`src/rtl/mem_access_pkg.sv`:
```
// rtl/mem_access_pkg.sv - shared types, lane masks and size helpers for mem_access_unit
package mem_access_pkg;

  typedef enum logic [1:0] {
    SIZE_BYTE = 2'b00,
    SIZE_HALF = 2'b01,
    SIZE_WORD = 2'b10
  } size_t;

  typedef enum logic [1:0] {
    IDLE   = 2'b00,
    ACCESS = 2'b01,
    WRITE  = 2'b10,
    RESP   = 2'b11
  } state_t;

  localparam logic [31:0] LANE_BYTE_MASK = 32'h0000_00FF;
  localparam logic [31:0] LANE_HALF_MASK = 32'h0000_FFFF;

  // The reserved encoding 2'b11 behaves as a full word.
  function automatic size_t norm_size(input logic [1:0] s);
    return (s == 2'b11) ? SIZE_WORD : size_t'(s);
  endfunction

  // Byte offset inside the word once bits below the access size are dropped.
  function automatic logic [1:0] lane_offset(input size_t s, input logic [1:0] a);
    case (s)
      SIZE_BYTE: return a;
      SIZE_HALF: return {a[1], 1'b0};
      default:   return 2'b00;
    endcase
  endfunction

endpackage

```
`src/rtl/mem_access_unit_load_align.sv`:
```
// rtl/mem_access_unit_load_align.sv - selects the addressed lane of a word and sign/zero extends it
module load_align
  import mem_access_pkg::*;
(
  input  logic [31:0] word,
  input  logic [1:0]  off,
  input  size_t       size,
  input  logic        is_unsigned,
  output logic [31:0] result
);

  logic [31:0] shifted;

  always_comb begin
    shifted = word >> {off, 3'b000};
    case (size)
      SIZE_BYTE: result = {{24{shifted[7] & ~is_unsigned}}, shifted[7:0]};
      SIZE_HALF: result = {{16{shifted[15] & ~is_unsigned}}, shifted[15:0]};
      default:   result = shifted;
    endcase
  end

endmodule

```
`src/rtl/mem_access_unit.sv`:
```
// rtl/mem_access_unit.sv - load/store initiator with read-modify-write sub-word stores; optional MEM_ACCESS_MISALIGN_CHECK_EN
module mem_access_unit
  import mem_access_pkg::*;
#(
  parameter int ADDR_WIDTH = 64,
  parameter int DATA_WIDTH = 32
) (
  input  logic                  clk,
  input  logic                  rst,
  input  logic                  i_req_valid,
  output logic                  o_req_ready,
  input  logic                  i_req_we,
  input  logic [1:0]            i_req_size,
  input  logic                  i_req_unsigned,
  input  logic [ADDR_WIDTH-1:0] i_req_addr,
  input  logic [DATA_WIDTH-1:0] i_req_wdata,
  output logic                  o_resp_valid,
  output logic [DATA_WIDTH-1:0] o_resp_rdata,
  output logic                  o_resp_misaligned,
  output logic                  o_mem_we,
  output logic [ADDR_WIDTH-1:0] o_mem_addr,
  output logic [DATA_WIDTH-1:0] o_mem_wdata,
  input  logic [DATA_WIDTH-1:0] i_mem_rdata
);

  if (DATA_WIDTH != 32) begin : g_width_check
    $error("mem_access_unit supports DATA_WIDTH = 32 only");
  end

  state_t                  state_q, state_d;
  logic                    we_q, uns_q;
  size_t                   size_q, req_size;
  logic [1:0]              off_q;
  logic [ADDR_WIDTH-1:2]   addr_q;
  logic [DATA_WIDTH-1:0]   wdata_q, result_q, merge_q;
  logic [DATA_WIDTH-1:0]   load_word, lane_mask, merged;
  logic                    accept, req_mis;

  assign accept   = i_req_valid && o_req_ready;
  assign req_size = norm_size(i_req_size);

`ifdef MEM_ACCESS_MISALIGN_CHECK_EN
  logic mis_q;
  assign req_mis = ((req_size == SIZE_HALF) && i_req_addr[0]) ||
                   ((req_size == SIZE_WORD) && (i_req_addr[1:0] != 2'b00));
  assign o_resp_misaligned = (state_q == RESP) && mis_q && !rst;

  always_ff @(posedge clk) begin
    if (rst)         mis_q <= 1'b0;
    else if (accept) mis_q <= req_mis;
  end
`else
  assign req_mis           = 1'b0;
  assign o_resp_misaligned = 1'b0;
`endif

  load_align u_load_align (
    .word        (i_mem_rdata),
    .off         (off_q),
    .size        (size_q),
    .is_unsigned (uns_q),
    .result      (load_word)
  );

  // Sub-word merge: keep the captured word, overwrite only the addressed lane.
  always_comb begin
    lane_mask = ((size_q == SIZE_BYTE) ? LANE_BYTE_MASK : LANE_HALF_MASK) << {off_q, 3'b000};
    merged    = (merge_q & ~lane_mask) | ((wdata_q << {off_q, 3'b000}) & lane_mask);
  end

  always_ff @(posedge clk) begin
    if (rst) begin
      state_q  <= IDLE;
      we_q     <= 1'b0;
      uns_q    <= 1'b0;
      size_q   <= SIZE_BYTE;
      off_q    <= 2'b00;
      addr_q   <= '0;
      wdata_q  <= '0;
      result_q <= '0;
      merge_q  <= '0;
    end else begin
      state_q <= state_d;
      if (accept) begin
        we_q     <= i_req_we;
        uns_q    <= i_req_unsigned;
        size_q   <= req_size;
        off_q    <= lane_offset(req_size, i_req_addr[1:0]);
        addr_q   <= i_req_addr[ADDR_WIDTH-1:2];
        wdata_q  <= i_req_wdata;
        result_q <= '0;
      end
      if (state_q == ACCESS) begin
        if (we_q) merge_q  <= i_mem_rdata;
        else      result_q <= load_word;
      end
    end
  end

  always_comb begin
    state_d = state_q;
    case (state_q)
      IDLE:    if (accept) state_d = req_mis ? RESP : ACCESS;
      ACCESS:  state_d = (we_q && (size_q != SIZE_WORD)) ? WRITE : RESP;
      WRITE:   state_d = RESP;
      default: state_d = IDLE;
    endcase
  end

  assign o_req_ready  = (state_q == IDLE) && !rst;
  assign o_resp_valid = (state_q == RESP) && !rst;
  assign o_resp_rdata = result_q;
  assign o_mem_we     = !rst && (((state_q == ACCESS) && we_q && (size_q == SIZE_WORD)) ||
                                 (state_q == WRITE));
  assign o_mem_addr   = {addr_q, 2'b00};
  assign o_mem_wdata  = (size_q == SIZE_WORD) ? wdata_q : merged;

endmodule

```
`config.mk`:
```
export PLATFORM = ihp-sg13g2
export DESIGN_NAME = mem_access_unit
export DESIGN_NICKNAME = d
export VERILOG_FILES = /design/src/rtl/mem_access_pkg.sv /design/src/rtl/mem_access_unit_load_align.sv /design/src/rtl/mem_access_unit.sv
export SDC_FILE = /design/constraint.sdc
export NUM_CORES = 1
export LEC_CHECK = 0
export BUFFER_PORTS_ARGS = -buffer_cell sg13g2_buf_2
export CAP_MARGIN = 10
export CELL_PAD_IN_SITES_DETAIL_PLACEMENT = 0
export CELL_PAD_IN_SITES_GLOBAL_PLACEMENT = 2
export CORE_UTILIZATION = 30
export CTS_BUF_LIST = sg13g2_buf_4 sg13g2_buf_8 sg13g2_buf_16
export CTS_CLUSTER_SIZE = 7
export DETAILED_ROUTE_END_ITERATION = 10
export PLACE_DENSITY = 0.78
export RECOVER_POWER = 50
export SKIP_LAST_GASP = 1
export SYNTH_ARGS = -nofsm -noshare
export SYNTH_HDL_FRONTEND = slang
export SYNTH_SLANG_ARGS = --single-unit
```
`constraint.sdc`:
```
create_clock -name clk -period 1.2 [get_ports clk]
set_input_delay 0.06 -clock clk [delete_from_list [all_inputs] [get_ports clk]]
set_output_delay 0.06 -clock clk [all_outputs]
set_load 0.01 [all_outputs]
```
# [Yosys cells after proc, flatten, opt, wreduce, memory -nomap -nowiden]
# Cells that the tools add are included.
# Widths: inputs -> output; s select.
[word_totals] input_bits=135 out_inout_bits=132 regBits=166 mem_count=0 mem_bits_ro=0 wordCells=52 latch_bits=0 mem_bits_rw=0
[classes] n_reduce_logical=13 n_bitwise=7 n_eq_ne=9 mux=11 n_lt_le_gt_ge=0 div=0 mul=0 n_addsub=0 n_shift=3
[op_table] cell="$mux 32" count=4
[op_table] cell="$and 32x32->32" count=2
[op_table] cell="$pmux 32 s2" count=1
[op_table] cell="$not 32->32" count=1
[op_table] cell="$or 32x32->32" count=1
[op_table] cell="$shl 16x5->32" count=1
[op_table] cell="$shl 32x5->32" count=1
[op_table] cell="$shr 32x5->32" count=1
[op_table] cell="$mux 16" count=1
[op_table] cell="$eq 2x2->1 const B" count=4
[op_table] cell="$logic_and 1x1->1" count=7
[op_table] cell="$eq 2x1->1 const B" count=3
[op_table] cell="$logic_not 2->1" count=3
[op_table] cell="$pmux 2 s3" count=1
[op_table] cell="$mux 2" count=2
[op_table] cell="$ne 2x2->1 const B" count=2
[op_table] cell="$pmux 2 s2" count=1
[op_table] cell="$and 1x1->1" count=2
[op_table] cell="$reduce_and 2->1" count=1
[op_table] cell="$logic_not 1->1" count=1
[op_table] cell="$logic_or 1x1->1" count=1
[op_table] cell="$mux 1" count=1
[op_table] cell="$not 1->1" count=1

# [Depth between registers and ports, before layout]
# Gate-level depths: netlist (run 1).
[logic_depth] depth_word=7 ltp_mapped=9 ltp_nobuf=5

# [By module]
# From an unflattened synthesis (run 1), not the netlist that was laid out.
[hier_totals] cells_unflattened=907 area_unflattened_um2=16569.1
[by_module_without_submodules] mod="mem_access_unit" seq_area_each_um2=8132.1 n_inst=1 area_per_inst_um2=15164.8 cells_each=776
[by_module_without_submodules] mod="load_align" seq_area_each_um2=0.0 n_inst=1 area_per_inst_um2=1404.3 cells_each=131

# [Worst setup path after synthesis (run 1)]
# Ideal clock, no wire load.
[synth_path] path_type="register to register" startpoint="register state_q[1]" endpoint="register wdata_q[22]" arrival_ps=985 setup_time_ps=117 required_time_ps=1083 synth_period_minus_slack_ps=1102 n_path_buf=3 path_slack_ps=98 stages_incl_launch_ff=7 path_cell_list="dfrbpq_1 nor3_1 and2_1 buf_4 buf_4 buf_2 a21o_1"
[synth_between] elab_chain_len=3
[synth_rtl] item="from (decl)" line="mem_access_unit.sv:30" rtl="state_t state_q, state_d;"
[synth_rtl] item="from (signal assigned)" line="mem_access_unit.sv:83" rtl="state_q <= state_d;"
[synth_rtl] item="$logic_not 2->1" line="mem_access_unit.sv:110" rtl="assign o_req_ready = (state_q == IDLE) && !rst;"
[synth_rtl] item="$logic_and 1x1->1" line="mem_access_unit.sv:110"
[synth_rtl] item="net o_req_ready" line="mem_access_unit.sv:11" rtl="output logic o_req_ready,"
[synth_rtl] item="$logic_and 1x1->1" line="mem_access_unit.sv:39" rtl="assign accept = i_req_valid && o_req_ready;"
[synth_rtl] item="to (signal assigned)" line="mem_access_unit.sv:90" rtl="wdata_q <= i_req_wdata;"
[synth_rtl] item="to (decl)" line="mem_access_unit.sv:35" rtl="logic [DATA_WIDTH-1:0] wdata_q, result_q, merge_q;"
# The timed path passes the listed nets, and every way through them passes these cells.
# A chain may end at the register's enable or synchronous reset.

# [Worst setup path after layout (run 1)]
[layout_path] startpoint="register size_q[1]" endpoint="output port o_mem_wdata[31]"
[layout_between] elab_chain_len=7 word_cells_on_any_way=9 cone_classes="eq/ne: 1; shift: 1; mux: 2; bitwise: 4; reduce/logical: 1"
[layout_rtl] item="from (decl)" line="mem_access_unit.sv:32" rtl="size_t size_q, req_size;"
[layout_rtl] item="from (signal assigned)" line="mem_access_unit.sv:87" rtl="size_q <= req_size;"
[layout_rtl] item="$logic_not 2->1" line="mem_access_unit.sv:67" rtl="lane_mask = ((size_q == SIZE_BYTE) ? LANE_BYTE_MASK : LANE_HALF_MASK) << {off_q, 3'b000};"
[layout_rtl] item="$mux 16" line="mem_access_unit.sv:67"
[layout_rtl] item="$shl 16x5->32" line="mem_access_unit.sv:67"
[layout_rtl] item="$not 32->32" line="mem_access_unit.sv:68" rtl="merged = (merge_q & ~lane_mask) | ((wdata_q << {off_q, 3'b000}) & lane_mask);"
[layout_rtl] item="$and 32x32->32" line="mem_access_unit.sv:68"
[layout_rtl] item="$or 32x32->32" line="mem_access_unit.sv:68"
[layout_rtl] item="$mux 32 *" line="mem_access_unit.sv:116" rtl="assign o_mem_wdata = (size_q == SIZE_WORD) ? wdata_q : merged;"
[layout_rtl] item="to (decl)" line="mem_access_unit.sv:22" rtl="output logic [DATA_WIDTH-1:0] o_mem_wdata,"
# Every way passes the cells marked *; elsewhere a longest branch is shown, timed or not.

==> summary.txt, run 1 <==
Clocking
  – Clock latency on the worst-skew pair: between 0.3 and 0.4 ns
  – CTS Buf Count: 49
  – CTS clk-pin slew, worst paths: 0.03 ns
  – Root buf cell: buf_8
  – Clk sinks: 166
  – Clk buf depth: 3
  – H-Tree Depth: 5
  – TritonCTS clock tree: done

Setup path
  – Critical Path, Cell by Cell: or2_1, o21ai_1, buf_8, mux2_1, mux2_1, buf_8
  – Worst Path Max Fanout: 7
  – CP Launch Type: flip-flop
  – Crit path arrival time: ~1.4 ns
  – Worst path slowest cell: dfrbpq_2
  – RR Startpoint: off_q[0]$_SDFFE_PP0P_
  – R2r setup slk: -0.06 ns
  – R2R Path End: o_resp_rdata[3]$_SDFF_PP0_
  – Critical Path RT: 1.14 ns
  – CP max stage delay: roughly 0.18 ns
  – Critical path capture point type: output pin
  – Worst Reg2Reg Path Length in Cells: 10
  – Worst setup path category: flip-flop to output pin

Global routing
  – Largest net degree at the start of global routing: 17
  – GR Util All Layers: 8.52%
  – Grt ovf: 0
  – Vias in the first global route: 9087
  – Initial antenna violation count: 0
  – Global-route wire length before repair: 65.9 mm

STA
  – Final Hold Viols: 0
  – Slew @ Worst Pin: 0.227 ns
  – Worst slew margin: 90.9%
  – Tcrit/Tclk final: 117%
  – Max-fanout violation count: 1
  – Post-layout minimum cycle time: between 1 and 1.5 ns
  – Setup-failing EPs final: 66
  – Min setup slack post-route: -0.208 ns
  – Skew final: 0.00662 ns
  – Slew Viols, Final: 0
  – RSZ-0062 raised after global routing: true
  – Max Fclk: 710 MHz

Status
  – Status: complete, but fails checks
  – Failing checks: fanout limit, setup timing

Drt
  – DRC viols: 0
  – Wire length on Metal2: 23.1 mm
  – Total wire length: ~44 mm
  – Vias per cell: roughly 5.1
  – Routed WL per cell: 26.6 µm
  – Metal3 wire len: slightly above 20 mm
  – Vias post-DR: 8534
  – Iter 0 DRT Violations: 370
  – Iteration count of the initial detailed-routing pass: 5
  – Post-DRT Antenna Nets: 0
  – Routed wl Metal4: 508 µm

Logic synthesis
  – Mux contribution to synthesized area: 3.70%
  – Post-synthesis simple-gate area fraction: around a fifth
  – Cell variety after synth: 31
  – Number of synthesized register bits: 166
  – Sequential-to-total area share from yosys stat: about 53%
  – Largest family of logic cells by synthesized area: simple AND/OR/NAND/NOR gates
  – Xor and xnor area share after synthesis: 0.0954%
  – Yosys warns: 1
  – Mapped Cells: 953
  – Post-synthesis compound-gate area fraction: between 15 and 20%
  – Post-Synthesis Cell Area: 15200 µm²
  – Avg Cell Area, Syn: 16.0 µm²

Pwr
  – VDD IR max: 13000 µV
  – Leakage: 1800 nW
  – Net Sw Frac: about a fifth
  – Power Density: roughly 670 nW/µm²
  – Combinational share of power: 11.9%
  – Switch Pwr: around 3 mW
  – Clock network power share: 36.8%
  – Register share of total power: ~51%
  – Total power: 16.0 mW
  – Int Power: approximately 13 mW

Cells and area
  – Share of layout cells above drive strength 1: 19.5%
  – Fillers: 3057
  – Commonest non-fill, non-tap cell in the layout: nand2_1
  – Post-layout util: between 40% and 50%
  – Number of diodes: 0
  – Layout area overhead: 56.2%
  – Commonest cells after routing, fill and taps aside: 231 x nand2_1, 210 x buf_1, 190 x buf_2, 166 x tiehi, 162 x dfrbpq_1
  – Nets@finish: 1802

Floorplan
  – Die Wd: 260 µm
  – Core area: ~50000 µm²
  – IO Pins: between 200 and 300
  – Die height: ~260 µm
  – Tap Count: 0
  – Die ar.: slightly below 70000 µm²
  – Rows: 59
  – Starting Density: 30.4%

Worst hold path
  – Hold Path End: o_resp_rdata[7]$_SDFF_PP0_
  – Hold Path Cell Cnt: 3
  – Hold Crit Start: rst
  – Hold/Removal Path Class: primary input to flip-flop

Placed design
  – Placer Congestion: 0.586
  – IO buf count: between 200 and 300
  – DP HPWL: about 35 mm

Flow run
  – Max-cap violations: 0
## sequential cells by signal (all words and copies together), names as in the netlist
| signal | cells |
|---|---|
| off_q | 2 |
| o_resp_rdata | 32 |
| uns_q | 1 |
| size_q | 2 |
| wdata_q | 32 |
| we_q | 1 |
| state_q | 2 |
| merge_q | 32 |
| addr_q | 62 |
## metal layers
layer | vias to the layer above | share of wire, % | track usage (%)
Metal2 | 3843 | 52 | 20.3
Metal5 | - | 0 | 0
Metal3 | 97 | 47 | 14.3
Metal1 | 4594 | - | -
Metal4 | 0 | 1.1 | 0
## synthesized netlist by cell type (all sizes together)
cell type	count	area, µm²
and2	2	18.1
nor3	12	116
tielo	1	7.26
tiehi	1	7.26
inv	18	98.0
dfrbpq	166	8130
mux2	31	562
a221oi	16	232
nor2	15	112
xor2	1	14.5
nand2	238	1730
a22oi	24	260
o21ai	122	1110
buf	83	713
nand3	10	90.7
a21o	10	127
nand3b	2	25.4
nand2b	91	831
nor2b	28	258
nor4	2	32.7
a21oi	78	719
or2	2	18.1
## how the worst max path moves through the flow
stage	to	from	depth (start not counted)
3_3_place_gp	o_mem_wdata[26]	size_q[0]$_SDFFE_PP0P_	8
4_1_cts	o_mem_wdata[31]	size_q[0]$_SDFFE_PP0P_	6
6_report	o_mem_wdata[31]	size_q[1]$_SDFFE_PP0P_	6
5_1_grt	o_mem_wdata[24]	off_q[0]$_SDFFE_PP0P_	8
2_1_floorplan	wdata_q[22]$_SDFFE_PP0P_	state_q[1]$_SDFFE_PP0P_	6
3_5_place_dp	o_resp_rdata[10]$_SDFF_PP0_	off_q[0]$_SDFFE_PP0P_	9
## kinds of logic after synthesis
logic type                after synthesis
DFF                                   166
muxes                                  31
xor gates and xnor gates                1
AOI/OAI and AO/OA                     250
and+or+nand+nor                       402
buffers and inverters                 101
other                                   2
## worst max-delay path, delay by kind of cell (launching register included)
family / cells / cell delay (ns)
AND/OR/NAND/NOR: 1 / 0.13
buffers and inverters: 2 / 0.21
AO/OA/AOI/OAI: 1 / 0.13
flip-flops: 1 / 0.18
multiplexers: 2 / 0.32
## power groups by stage
| stage | Sequential [mW] | Clock (mW) | Combinational [mW] |
|---|---|---|---|
| after global placement | 8.27 | 0 | 1.59 |
| after floorplan | 8.27 | 0 | 0.736 |
| final | 8.21 | 5.88 | 1.89 |
| after global routing | 8.24 | 6.22 | 2.09 |
| after CTS | 8.21 | 5.97 | 1.93 |
| after detailed placement | 8.28 | 0 | 1.59 |
## metrics by stage
| step | hold slack (ns) | instances | worst slack (ns) | area (µm²) | TNS [ns] |
|---|---|---|---|---|---|
| 5_1_grt | 0.121 | 1671 | -0.306 | 23800 | -19.14 |
| 3_3_place_gp | 0.220 | 1452 | 0.0420 | 19600 | 0 |
| 2_1_floorplan | 0.156 | 1120 | 0.0984 | 16400 | 0 |
| 6_report | 0.123 | 1671 | -0.208 | 23800 | -6.48 |
| 3_5_place_dp | 0.223 | 1455 | -0.401 | 19600 | -3.29 |
| 4_1_cts | 0.0881 | 1657 | -0.259 | 23700 | -7.14 |
## layout make-up
| cell class | count | area [µm²] | area share [%] |
|---|---|---|---|
| clock buffer | 49 | 1500 | 6.33 |
| clock inverter | 6 | 32.7 | 0.137 |
| inverter | 18 | 98.0 | 0.412 |
| multi-input combinational | 684 | 6380 | 26.8 |
| sequential | 166 | 8140 | 34.3 |
| tie | 169 | 1230 | 5.16 |
| timing repair buffer | 579 | 6390 | 26.9 |
## repair_timing
item	4_1_cts	5_1_grt
gates resized for setup	46	41
hold buffers	133	0
pin swaps	17	23
endpoints found under the hold margin	141	0
endpoints found under the setup margin	48	92
setup buffers	16	14
No activity file was read; power rests on OpenSTA's default activity.
==> run 2: changes to the inputs <==
Settings changed: CORE_ASPECT_RATIO from default to 1.4.
==> run 2 against run 1 <==
  * The run still ends with fanout limit, setup timing unresolved
  * Sequential share of layout area about the same
  * Clock power is essentially flat
  * Setup slack got worse by 0.073 ns
  * Critical path depth unchanged
  * Hold slack worse by 0.085 ns
  * First-iteration DRC count rose by 23%
  * Register-to-register slack barely moved
  * Maximum frequency decreased by 5.0%
  * Cell count fell by 0.54%
  * Via count down 0.61%
  * Sequential power hardly changed
  * Die area grew 0.33%
  * Largest cell class unchanged
  * Largest power group unchanged
==> summary.txt, run 2 (synthesized netlist as in run 1, its figures left out) <==
Placed design
  – Placer Congestion: 0.548 (-6.4%)
  – IO buf count: 263 (unchanged)
  – DP HPWL: 34.6 mm (-0.99%)

Drt
  – Iteration count of the initial detailed-routing pass: 5 (unchanged)
  – Vias post-DR: 8482 (-0.61%)
  – DRC viols: 0 (unchanged)
  – Post-DRT Antenna Nets: 0 (unchanged)
  – Vias per cell: 5.10 (about the same)
  – Routed WL per cell: 26.1 µm (-1.7%)
  – Total wire length: 43.4 mm (-2.2%)
  – Iter 0 DRT Violations: 454 (+23%)

Pwr
  – Int Power: 13.0 mW (about the same)
  – Register share of total power: 51.4% (about the same)
  – VDD IR max: 15600 µV (+20%)
  – Leakage: 1810 nW (+0.55%)
  – Combinational share of power: 11.9% (about the same)
  – Switch Pwr: 2.97 mW (-1.0%)
  – Net Sw Frac: 18.6% (-0.17 points)
  – Total power: 16.0 mW (-0.13%)
  – Power Density: 671 nW/µm² (-0.18%)
  – Clock network power share: 36.7% (about the same)

Setup path
  – Critical path capture point type: output pin
  – Worst Path Max Fanout: 3 (-4)
  – Critical Path RT: 1.14 ns (about the same)
  – Worst setup path category: flip-flop to output pin
  – Crit path arrival time: 1.42 ns (+0.07 ns)
  – CP Launch Type: flip-flop
  – R2r setup slk: -0.05 ns (about the same)

STA
  – Setup-failing EPs final: 56 (-15%)
  – Max-fanout violation count: 1 (unchanged)
  – Fin Hold WS: 0.0384 ns (-0.0846 ns)
  – Min setup slack post-route: -0.281 ns (-0.0734 ns)
  – Slew Viols, Final: 0 (unchanged)
  – Post-layout minimum cycle time: 1.48 ns (+0.0734 ns)
  – Final Hold Viols: 0 (unchanged)
  – Skew final: 0.00567 ns (-0.000955 ns)
  – Worst slew margin: 90.2% (-0.71 points)
  – Tcrit/Tclk final: 123% (+6.1 points)
  – Setup TNS: -8.09 ns (-1.61 ns)
  – Slew @ Worst Pin: 0.245 ns (+0.0179 ns)
  – RSZ-0062 raised after global routing: true
  – Max Fclk: 675 MHz (-5.0%)

Global routing
  – Largest net degree at the start of global routing: 17 (unchanged)
  – GR Util All Layers: 8.38% (-0.14 points)
  – Metal3 usage: 12.8% (-1.6 points)
  – Top Usage Layer GRT: Metal2
  – Grt ovf: 0 (unchanged)
  – GR Util Metal2: 21.3% (+1.0 points)
  – Vias in the first global route: 8853 (-2.6%)
  – Global-route wire length before repair: 63.9 mm (-3.1%)
  – Metal4 GRT Util: 0.404% (+0.40 points)
  – Initial antenna violation count: 0 (unchanged)

Cells and area
  – Commonest non-fill, non-tap cell in the layout: nand2_1
  – Max reg flops: 62 (unchanged)
  – Commonest cells after routing, fill and taps aside: 235 x nand2_1, 203 x buf_2, 193 x buf_1, 166 x tiehi, 162 x dfrbpq_1
  – Number of diodes: 0 (unchanged)
  – Fillers: 3036 (-0.69%)
  – Nets@finish: 1793 (-0.50%)
  – Layout area overhead: 56.3% (about the same)
  – Share of layout cells above drive strength 1: 20.1% (+0.59 points)
  – Post-layout util: 47.4% (about the same)
  – Largest Register: addr_q

Worst hold path
  – Hold/Removal Path Class: primary input to flip-flop

Clocking
  – Clock latency on the worst-skew pair: 0.38 ns (about the same)
  – H-Tree Depth: 5 (unchanged)
  – CTS Buf Count: 49 (unchanged)
  – Clk sinks: 166 (unchanged)
  – Clk buf depth: 3 (unchanged)
  – Root buf cell: buf_8
  – TritonCTS clock tree: done
  – CTS clk-pin slew, worst paths: 0.03 ns (about the same)

Floorplan
  – Die ar.: 67900 µm² (+0.33%)
  – IO Pins: 267 (unchanged)
  – Die Wd: 225 µm (-13%)
  – Tap Count: 0 (unchanged)
  – Core area: 50200 µm² (+0.14%)
  – Rows: 70 (+19%)
  – Die height: 301 µm (+16%)
  – Starting Density: 30.3% (-0.042 points)

Status
  – Failing checks: fanout limit, setup timing
  – Status: complete, but fails checks

Flow run
  – Max-cap violations: 0 (unchanged)
[run 2: layout make-up]
| type | instances | area (µm²) | area share, % |
|---|---|---|---|
| clock inverter | 6 | 32.7 | 0.137 |
| tie | 169 | 1230 | 5.16 |
| clock buffer | 49 | 1500 | 6.33 |
| sequential | 166 | 8140 | 34.2 |
| inverter | 18 | 98.0 | 0.412 |
| timing repair buffer | 570 | 6400 | 26.9 |
| multi-input combinational | 684 | 6380 | 26.8 |
[run 2: path summary, 6_finish.rpt]
path	start	to	cells past startpoint
min	rst	o_resp_rdata[3]$_SDFF_PP0_	3
max reg2reg	state_q[1]$_SDFFE_PP0P_	addr_q[5]$_SDFFE_PP0P_	9
max	size_q[1]$_SDFFE_PP0P_	o_mem_wdata[31]	6
min reg2reg	addr_q[48]$_SDFFE_PP0P_	addr_q[48]$_SDFFE_PP0P_	2
[run 2: per-stage QoR]
stage                     instances  cell area, µm²  worst slack, ns
after floorplan                1120           16400           0.0984
after detailed placement       1448           19600           -0.197
after global placement         1447           19600          -0.0938
final                          1662           23800           -0.281
after CTS                      1649           23600           -0.294
after global routing           1662           23800           -0.358
[run 2: per-layer routing]
metal / wire (µm) / vias to the layer above
Metal1: - / 4574
Metal4: 1410 / 0
Metal5: 0 / -
Metal2: 23400 / 3773
Metal3: 18600 / 135
[run 2: power groups by stage]
stage	registers [mW]	logic, mW	clock network, mW
5_1_grt	8.23	2.09	6.26
2_1_floorplan	8.27	0.736	0
6_report	8.20	1.90	5.86
3_5_place_dp	8.27	1.61	0
4_1_cts	8.20	1.92	5.98
3_3_place_gp	8.26	1.60	0
[run 2: what timing repair did]
item                                   4_1_cts  5_1_grt
cloned                                       0        0
resized for setup                           45       42
pin swaps                                   14       29
hold buffers                               134        0
endpoints found under the hold margin      150        0
setup endpoints to repair                   64       83
setup buffers                               13       13
[run 2: worst max-delay path, cell delays in order, from the launching register on]
cell	delay [ns]
dfrbpq_2	0.19
or2_1	0.14
o21ai_1	0.16
buf_1	0.12
mux2_1	0.19
mux2_1	0.16
buf_2	0.10
==> run 3: changes to the inputs <==
Settings changed: CORE_UTILIZATION 30 to 31, CTS_BUF_LIST sg13g2_buf_4 sg13g2_buf_8 sg13g2_buf_16 to sg13g2_buf_2, PLACE_DENSITY 0.78 to 0.81.
==> run 3 against run 2 <==
  * Clock power fell by 63%
  * First-iteration DRC count shrank 10%
  * Utilization is 0.15 points lower
  * Combinational power hardly changed
  * The run still ends with fanout limit, setup timing unresolved
  * Global-route usage up 0.085 points
  * Design area is 4.6% lower
  * Clock-buffer cell count unchanged
  * Clock skew grew 0.017 ns
  * Critical path depth did not move
  * Wire length down 0.74%
  * Cell count about the same
==> summary.txt, run 3 (synthesized netlist as in run 1, its figures left out) <==
Pwr
  – Leakage: 1700 nW (-6.4%)
  – Power Density: 537 nW/µm² (-20%)
  – VDD IR max: 18400 µV (+18%)
  – Total power: 12.2 mW (-24%)

Clocking
  – Clock latency on the worst-skew pair: 0.46 ns (+0.08 ns)
  – Root buf cell: buf_2
  – CTS Buf Count: 49 (unchanged)
  – H-Tree Depth: 5 (unchanged)
  – Clk sinks: 166 (unchanged)
  – TritonCTS clock tree: done
  – Clk buf depth: 3 (unchanged)
  – CTS clk-pin slew, worst paths: 0.07 ns (+0.04 ns)

STA
  – Fin Hold WS: 0.138 ns (+0.0993 ns)
  – RSZ-0062 raised after global routing: true
  – Worst slew margin: 90.5% (+0.26 points)
  – Post-layout minimum cycle time: 1.55 ns (+0.0664 ns)
  – Slew Viols, Final: 0 (unchanged)
  – Min setup slack post-route: -0.348 ns (-0.0664 ns)
  – Slew @ Worst Pin: 0.239 ns (-0.00646 ns)
  – Tcrit/Tclk final: 129% (+5.5 points)
  – Setup TNS: -13.12 ns (-5.03 ns)
  – Max-fanout violation count: 1 (unchanged)
  – Max Fclk: 646 MHz (-4.3%)
  – Skew final: 0.0230 ns (+0.0173 ns)
  – Setup-failing EPs final: 119 (+110%)
  – Final Hold Viols: 0 (unchanged)

Floorplan
  – Rows: 68 (-2.9%)
  – Die ar.: 66000 µm² (-2.8%)
  – Die Wd: 222 µm (-1.4%)
  – Tap Count: 0 (unchanged)
  – Die height: 297 µm (-1.4%)
  – Core area: 48000 µm² (-4.3%)
  – IO Pins: 267 (unchanged)
  – Starting Density: 31.7% (+1.4 points)

Worst hold path
  – Hold/Removal Path Class: primary input to flip-flop
  – Hold Crit Start: i_req_addr[40]

Cells and area
  – Commonest cells after routing, fill and taps aside: 260 x buf_2, 230 x nand2_1, 181 x buf_1, 166 x tiehi, 161 x dfrbpq_1
  – Max reg flops: 62 (unchanged)
  – Nets@finish: 1794 (+0.056%)
  – Share of layout cells above drive strength 1: 21.0% (+0.95 points)
  – Post-layout util: 47.2% (-0.15 points)
  – Finished Cell Area: 22700 µm² (-4.6%)
  – Fin cells: 1663 (+0.060%)
  – Layout area overhead: 49.1%
  – Largest Register: addr_q
  – Commonest non-fill, non-tap cell in the layout: buf_2
  – Number of diodes: 0 (unchanged)

Drt
  – Post-DRT Antenna Nets: 0 (unchanged)
  – Iter 0 DRT Violations: 408 (-10%)
  – Vias per cell: 5.13 (+0.53%)
  – Total wire length: 43.1 mm (-0.74%)
  – Vias post-DR: 8532 (+0.59%)
  – Iteration count of the initial detailed-routing pass: 4 (-1)
  – Routed WL per cell: 25.9 µm (-0.80%)
  – DRC viols: 0 (unchanged)

Global routing
  – Largest net degree at the start of global routing: 17 (unchanged)
  – Grt ovf: 0 (unchanged)
  – Initial antenna violation count: 0 (unchanged)
  – GR Util All Layers: 8.47% (+0.085 points)
  – Global-route wire length before repair: 63.1 mm (-1.1%)
  – Vias in the first global route: 8860 (+0.079%)

Placed design
  – Post-Place Cells: 1453 (+0.35%)
  – DP HPWL: 34.7 mm (+0.21%)
  – Setup WS pre-CTS: -0.0184 ns (+0.179 ns)
  – Placed inst area: 19600 µm² (about the same)
  – IO buf count: 263 (unchanged)
  – Placer Congestion: 0.553 (+0.91%)

Setup path
  – Worst setup path category: flip-flop to output pin
  – RR Startpoint: off_q[0]$_SDFFE_PP0P_
  – Critical Path, Cell by Cell: or2_1, o21ai_1, buf_8, mux2_1, mux2_1, buf_2
  – Beginning of the critical path: size_q[0]$_SDFFE_PP0P_
  – Worst path slowest cell: dfrbpq_2
  – Worst Path Max Fanout: 7 (+4)
  – Critical path capture point type: output pin
  – Crit path arrival time: 1.49 ns (+0.07 ns)
  – Critical Path RT: 1.14 ns (about the same)
  – CP max stage delay: 0.20 ns (about the same)
  – Most common cell on crit path: mux2_1
  – CP Launch Type: flip-flop

Status
  – Status: complete, but fails checks
  – Failing checks: fanout limit, setup timing

Flow run
  – Max-cap violations: 0 (unchanged)
==> run 3: cell count changes in the layout (fill, tap and decap cells not counted), sizes merged <==
cell	before	now
buf	485	486
==> run 3: area by class of cell <==
class	instances	area, µm²
tie cells	169	1230
flip-flops and latches	166	8140
clock inverters	6	32.7
inverters	18	98.0
multi-input cells	684	6390
clock buffers	49	445
fillers	2989	25300
repair buffers	571	6340
==> run 3: timing repair <==
action	CTS	global route
hold endpoints to repair	158	0
endpoints found under the setup margin	63	129
gates cloned	0	0
setup buffers	17	7
hold buffers	134	0
pin swaps	29	30
gates resized for setup	63	34
==> run 3: final timing paths <==
path                            slack (ns)  depth (start not counted)                         end
worst max-delay path                 -0.35                          6             o_mem_wdata[31]
worst min-delay path                  0.14                          4     addr_q[40]$_SDFFE_PP0P_
worst max register to register       -0.11                          9  o_resp_rdata[8]$_SDFF_PP0_
worst min register to register        0.31                          2    merge_q[20]$_SDFFE_PP0P_
==> run 3: layer usage <==
layer | part of all wire [%] | GRT usage [%] | wire length, µm
Metal2 | 55 | 21.4 | 23500
Metal3 | 43 | 13.1 | 18400
Metal5 | 0.014 | 0 | 6
Metal4 | 2.8 | 0.103 | 1200
==> run 3: critical path: cells and delay by family (launching register included) <==
kind                   cells  cell delay (ns)
and+or+nand+nor            1             0.14
AOI/OAI and AO/OA          1             0.13
DFF                        1             0.20
muxes                      2             0.33
buffers and inverters      2             0.23
==> run 3: power by group <==
group          internal (mW)  switching (mW)
clock                  0.823            1.35
sequential              7.96           0.158
combinational          0.958           0.920
total                   9.75            2.43
